===== src/rtl/regfile_pkg.sv =====
`default_nettype none
// ============================================================================
//  Module      : regfile_pkg
//  Description : Shared constants, types and write-priority helper for the
//                two-write / two-read register file with busy scoreboard.
//  Revision    : 1.0 - initial release
// ============================================================================
package regfile_pkg;

    // Default geometry: 32 registers of 32 bits.
    localparam int DEFAULT_DW = 32;
    localparam int DEFAULT_AW = 5;

    // Architectural zero register: reads as 0, never busy, writes dropped.
    localparam int ZERO_REG = 0;

    // Which write port (if any) supplies the value for a given register.
    typedef enum logic [1:0] {
        WSEL_NONE = 2'd0,
        WSEL_P0   = 2'd1,
        WSEL_P1   = 2'd2
    } wsel_e;

    // Port 1 carries the younger result, so it wins when both ports hit.
    function automatic wsel_e wr_resolve(input logic hit_0, input logic hit_1);
        wsel_e sel;
        if (hit_1) begin
            sel = WSEL_P1;
        end else if (hit_0) begin
            sel = WSEL_P0;
        end else begin
            sel = WSEL_NONE;
        end
        return sel;
    endfunction

endpackage : regfile_pkg
`default_nettype wire


===== src/rtl/regfile_scoreboard.sv =====
`default_nettype none
// ============================================================================
//  Module      : regfile_scoreboard
//  Description : Per-register busy bits. Issue marks a destination busy,
//                write-back clears it; a same-cycle set beats a clear.
//                Bit 0 (zero register) is never busy.
//  Revision    : 1.0 - initial release
// ============================================================================
module regfile_scoreboard
    import regfile_pkg::*;
#(
    parameter int AW = DEFAULT_AW
) (
    input  logic                  clk,
    input  logic                  rst,
    input  logic                  i_clr_we_0,
    input  logic [AW-1:0]         i_clr_addr_0,
    input  logic                  i_clr_we_1,
    input  logic [AW-1:0]         i_clr_addr_1,
    input  logic                  i_set_valid,
    input  logic [AW-1:0]         i_set_addr,
    output logic [(1<<AW)-1:0]    o_busy_vec
);

    localparam int c_DEPTH = 1 << AW;

    logic [c_DEPTH-1:0] r_busy;
    logic [c_DEPTH-1:0] w_set;
    logic [c_DEPTH-1:0] w_clr;
    logic [c_DEPTH-1:0] w_keep_mask;

    // One-hot decode of the set request and the two clear requests.
    always_comb begin
        w_set = '0;
        w_clr = '0;
        if (i_set_valid) begin
            w_set[i_set_addr] = 1'b1;
        end
        if (i_clr_we_0) begin
            w_clr[i_clr_addr_0] = 1'b1;
        end
        if (i_clr_we_1) begin
            w_clr[i_clr_addr_1] = 1'b1;
        end
    end

    // Everything except the zero register may hold a busy bit.
    always_comb begin
        w_keep_mask           = '1;
        w_keep_mask[ZERO_REG] = 1'b0;
    end

    // Clear first, then OR in the set so a new producer stays pending.
    always_ff @(posedge clk) begin
        if (rst) begin
            r_busy <= '0;
        end else begin
            r_busy <= ((r_busy & ~w_clr) | w_set) & w_keep_mask;
        end
    end

    assign o_busy_vec = r_busy;

endmodule : regfile_scoreboard
`default_nettype wire


===== src/rtl/regfile_2w2r_sb.sv =====
`default_nettype none
// ============================================================================
//  Module      : regfile_2w2r_sb
//  Description : Register file with two combinational read ports, two
//                synchronous write ports, optional write-to-read bypass and
//                a busy scoreboard for RAW hazard detection.
//  Revision    : 1.0 - initial release
// ============================================================================
module regfile_2w2r_sb
    import regfile_pkg::*;
#(
    parameter int DW     = DEFAULT_DW,
    parameter int AW     = DEFAULT_AW,
    parameter bit BYPASS = 1'b1
) (
    input  logic                  clk,
    input  logic                  rst,
    input  logic [AW-1:0]         reg_R_addr_A,
    input  logic [AW-1:0]         reg_R_addr_B,
    output logic [DW-1:0]         rdata_A,
    output logic [DW-1:0]         rdata_B,
    output logic                  busy_A,
    output logic                  busy_B,
    input  logic [AW-1:0]         reg_W_addr_0,
    input  logic [DW-1:0]         wdata_0,
    input  logic                  reg_we_0,
    input  logic [AW-1:0]         reg_W_addr_1,
    input  logic [DW-1:0]         wdata_1,
    input  logic                  reg_we_1,
    input  logic [AW-1:0]         issue_addr,
    input  logic                  issue_valid,
    output logic [(1<<AW)-1:0]    busy_vec
);

    localparam int            c_DEPTH     = 1 << AW;
    localparam logic [AW-1:0] c_ZERO_ADDR = AW'(ZERO_REG);

    logic [DW-1:0]      r_mem [c_DEPTH];
    logic               w_wr_ok_0;
    logic               w_wr_ok_1;
    logic               w_issue_ok;
    logic [c_DEPTH-1:0] w_busy_vec;
    logic [AW-1:0]      w_raddr [2];
    logic [DW-1:0]      w_rdata [2];

    // Writes and issues aimed at the zero register are dropped up front.
    assign w_wr_ok_0  = reg_we_0    && (reg_W_addr_0 != c_ZERO_ADDR);
    assign w_wr_ok_1  = reg_we_1    && (reg_W_addr_1 != c_ZERO_ADDR);
    assign w_issue_ok = issue_valid && (issue_addr   != c_ZERO_ADDR);

    // Storage update: each register picks its source through the shared
    // priority helper so the array and the bypass agree on dual writes.
    always_ff @(posedge clk) begin
        if (rst) begin
            for (int i = 0; i < c_DEPTH; i++) begin
                r_mem[i] <= '0;
            end
        end else begin
            for (int i = 1; i < c_DEPTH; i++) begin
                case (wr_resolve(w_wr_ok_0 && (reg_W_addr_0 == AW'(i)),
                                 w_wr_ok_1 && (reg_W_addr_1 == AW'(i))))
                    WSEL_P1: r_mem[i] <= wdata_1;
                    WSEL_P0: r_mem[i] <= wdata_0;
                    default: ;
                endcase
            end
        end
    end

    assign w_raddr[0] = reg_R_addr_A;
    assign w_raddr[1] = reg_R_addr_B;

    // Identical read path for both ports: stored value, optionally
    // overridden by a same-cycle write to the same address.
    for (genvar p = 0; p < 2; p++) begin : g_read_port
        logic [DW-1:0] w_stored;
        wsel_e         w_sel;

        assign w_stored = (w_raddr[p] == c_ZERO_ADDR) ? '0 : r_mem[w_raddr[p]];

        if (BYPASS) begin : g_bypass
            // Write enables already exclude address 0, so no zero check here.
            assign w_sel = wr_resolve(w_wr_ok_0 && (reg_W_addr_0 == w_raddr[p]),
                                      w_wr_ok_1 && (reg_W_addr_1 == w_raddr[p]));
        end else begin : g_no_bypass
            assign w_sel = WSEL_NONE;
        end

        assign w_rdata[p] = (w_sel == WSEL_P1) ? wdata_1 :
                            (w_sel == WSEL_P0) ? wdata_0 :
                                                 w_stored;
    end

    assign rdata_A = w_rdata[0];
    assign rdata_B = w_rdata[1];

    regfile_scoreboard #(
        .AW (AW)
    ) u_scoreboard (
        .clk          (clk),
        .rst          (rst),
        .i_clr_we_0   (w_wr_ok_0),
        .i_clr_addr_0 (reg_W_addr_0),
        .i_clr_we_1   (w_wr_ok_1),
        .i_clr_addr_1 (reg_W_addr_1),
        .i_set_valid  (w_issue_ok),
        .i_set_addr   (issue_addr),
        .o_busy_vec   (w_busy_vec)
    );

    // Busy lookups use the registered vector only; bit 0 is always clear.
    assign busy_A   = w_busy_vec[reg_R_addr_A];
    assign busy_B   = w_busy_vec[reg_R_addr_B];
    assign busy_vec = w_busy_vec;

endmodule : regfile_2w2r_sb
`default_nettype wire


===== config.mk =====
export PLATFORM = ihp-sg13g2
export DESIGN_NAME = regfile_2w2r_sb
export DESIGN_NICKNAME = d
export VERILOG_FILES = /design/src/rtl/regfile_pkg.sv /design/src/rtl/regfile_scoreboard.sv /design/src/rtl/regfile_2w2r_sb.sv
export SDC_FILE = /design/constraint.sdc
export NUM_CORES = 2
export LEC_CHECK = 0
export BUFFER_PORTS_ARGS = -buffer_cell sg13g2_buf_2
export CAP_MARGIN = 20
export CORE_AREA = 24 24 637 640
export DETAILED_ROUTE_END_ITERATION = 12
export DIE_AREA = 0 0 661 664
export GPL_ROUTABILITY_DRIVEN = 0
export PLACE_DENSITY = 0.55
export SLEW_MARGIN = 20
export SYNTH_ARGS = -nofsm -noshare
export SYNTH_HDL_FRONTEND = slang
export SYNTH_SLANG_ARGS = --single-unit

===== constraint.sdc =====
create_clock -name clk -period 2.1 [get_ports clk]
set_input_delay 0.42 -clock clk [delete_from_list [all_inputs] [get_ports clk]]
set_output_delay 0.42 -clock clk [all_outputs]
set_load 0.02 [all_outputs]

==> flow_summary.ini <==
[critical_path]
required_ns = 1.68
max_stage_delay_ns = 0.55
crit_arrival_ns = 2.22
cpMaxStageDelayCell = a221oi_1
critical_path_class = primary input to primary output
cpLargestDelayFamily = buffers and inverters
crit_chain = buf_16, xnor2_1, nand4_1, nor4_2, buf_2, nor2b_2, buf_8, buf_16, a221oi_1, buf_8, buf_16
critPathMostFrequentCell = buf_16
crit_fanout = 4
start_kind = primary input
end_kind = primary output
critPathBufInv = 6

[power]
powerDensity_mw_per_mm2 = 332.4
cellLeakagePower_nw = 14450
ir_drop_mv = 11.95
p_total_mw = 54.01

[detailed_routing]
vias = 74010
wl_metal3_um = 240700
ant_nets = 0
routedWlPerCell_um = 52.01
drc = 0
drt_pass1_iterations = 5
drt-initial-drc-count = 7719
vias_per_cell = 7.488
route.metal4.wl_um = 53630
wl_um = 514100
metal2_length_um = 216400

[place]
place_hpwl_um = 406800
placed_cell_area_mm2 = 0.1494
io_buffers = 190

[layout]
final_common_cell = buf_1
area_delta_synth_final_pct = 24.25
final_cell_mix = buf_1, tiehi, dfrbpq_1, nor2_1, a221oi_1
fin_nets = 9975
drive_above_1_share_pct = 16.00
final_cell_area_mm2 = 0.1625

[floorplanning]
fp.dieH_um = 664
n_tap_cell = 0
die_x_um = 661
die-area_mm2 = 0.4389
rows = 162
coreArea_mm2 = 0.3754
ios = 192
initial_utilization_pct = 34.84

[grt]
overflow = 0
grt_max_degree = 17
grt_first_pass_wirelength_um = 687800
antenna_found_initial = 17
grt_pass1_vias = 70270
grt_usage_pct = 14.47

[run]
maxCapViolations = 0

[timing]
maxSlewHeadroom_pct = 72.37
worst_clock_skew_ns = 0
drv_fanout = 1
tightest_slew_ns = 0.6928
slew_violations = 0
fin_crit_sh_pct = 125.6
finalSetupViolations = 65
hold_viol = 0
layout_min_cycle_time_ns = 2.638
layout_setup_ws_ns = -0.5380
rsz0062_at_grt = true
max_freq_ghz = 0.3791

[outcome]
status = complete, but fails checks
violations = max-fanout violations, negative setup slack

[synthesis]
yosys.area.top_type = dfrbpq_1
ys_seq_elements = 1023
ys_seq_area_share_pct = 38.32
syn_inst = 7505
synth-main-ff-cell = dfrbpq_1
syn_avg_cell_area_um2 = 17.43
synth_cell_types = 41
synth_top_area_share_pct = 38.32
yosys_warnings = 1
synth.cell_area_mm2 = 0.1308
yosys-top-cells-area = dfrbpq_1, mux4_1, a221oi_1, nor2_1, nor3_1

[clocking]
numCtsBuffers = 177
cts_root_buf = buf_16
htreeDepth = 5
clock-sinks = 1023
cts_tree = built
clock_latency_ns = 0.44
clk_pin_slew_ns = 0.02
cts_max_path_buffers = 4

[worst_hold_path]
hp-class = primary input to flip-flop
==> timing repair <==
action / CTS / global route
hold buffers: 0 / 0
setup endpoints to repair: 66 / 66
pin swaps: 80 / 98
gates resized for setup: 280 / 206
setup buffers: 100 / 78
==> tightest hold or removal path, cell delays in order <==
cell    delay [ns]
buf_2         0.09
nor2_1        0.07
nor3_1        0.04
==> routing by layer <==
metal,track usage [%],share of wire (%),vias to the layer above
Metal5,0.2234,0.65,-
Metal4,2.536,10,269
Metal3,24.84,47,5007
Metal2,30.93,42,35930
Metal1,-,-,32800
==> through the flow <==
stage          hold slack [ns]  cells  worst slack [ns]  TNS (ns)  util (%)
2_1_floorplan           0.2717   8527            0.1474         0         -
3_3_place_gp            0.2833   9580           -0.9924    -35.58     39.79
6_report                0.2007   9884           -0.5380    -23.90     43.29
4_1_cts                0.01064   9829           -0.6354    -26.10     42.78
5_1_grt                0.01667   9884           -0.6070    -29.54     43.29
3_5_place_dp            0.2875   9581           -0.9832    -50.11     39.79
==> layout make-up <==
| type | count | area (um2) |
|---|---|---|
| antenna | 4 | 21.77 |
| clock buffer | 177 | 8029 |
| clock inverter | 1 | 5.443 |
| fill | 22340 | 212900 |
| inverter | 80 | 444.5 |
| multi-input combinational | 5238 | 66020 |
| sequential | 1023 | 50140 |
| tie | 1024 | 7432 |
| timing repair buffer | 2337 | 30410 |
==> worst paths after layout <==
kind / cells after the start / end / slack [ns] / startpoint
setup reg to reg: 3 / r_mem[19][15] / 1.37 / r_mem[19][15]
setup / recovery: 11 / rdata_B[14] / -0.54 / reg_R_addr_B[2]
hold reg to reg: 2 / r_mem[24][9] / 0.30 / r_mem[24][9]
hold / removal: 3 / r_mem[13][8] / 0.20 / wdata_1[8]
==> cells by family after synthesis <==
group / Yosys count / synth area share, %
xor+xnor: 20 / 0.2220
flops: 1023 / 38.32
buf+inv: 1242 / 11.47
other cells: 2 / 0.01110
simple gates: 2978 / 19.22
compound gates: 1592 / 14.68
mux: 648 / 16.07
==> power breakdown <==
| group | total, mW | internal, mW | switching (mW) |
|---|---|---|---|
| registers | 27.7 | 27.2 | 0.414 |
| clock network | 19.2 | 12.3 | 6.92 |
| logic | 7.12 | 3.24 | 3.88 |
| total | 54.0 | 42.8 | 11.2 |
==> cells in the mapped netlist (12+ instances only) <==
master	n
nor2_2	14
inv_1	79
mux4_1	464
nand2b_1	101
buf_4	321
nor4_2	22
a22oi_1	399
a21o_1	13
or4_1	13
nand2_1	377
nand3_1	24
buf_1	369
xnor2_1	12
nor3_2	12
o21ai_1	430
nor3_1	740
nand4_1	19
buf_2	280
nor2_1	1003
a21oi_1	15
dfrbpq_1	1023
or2_1	32
buf_8	185
a221oi_1	735
and2_1	71
mux2_1	184
nor4_1	15
nor2b_1	511
==> registers in the layout (all words and copies together), names as in the netlist <==
| signal | flops |
|---|---|
| u_scoreboard.o_busy_vec | 31 |
| r_mem | 992 |
Power figures use the tool's default switching activity.
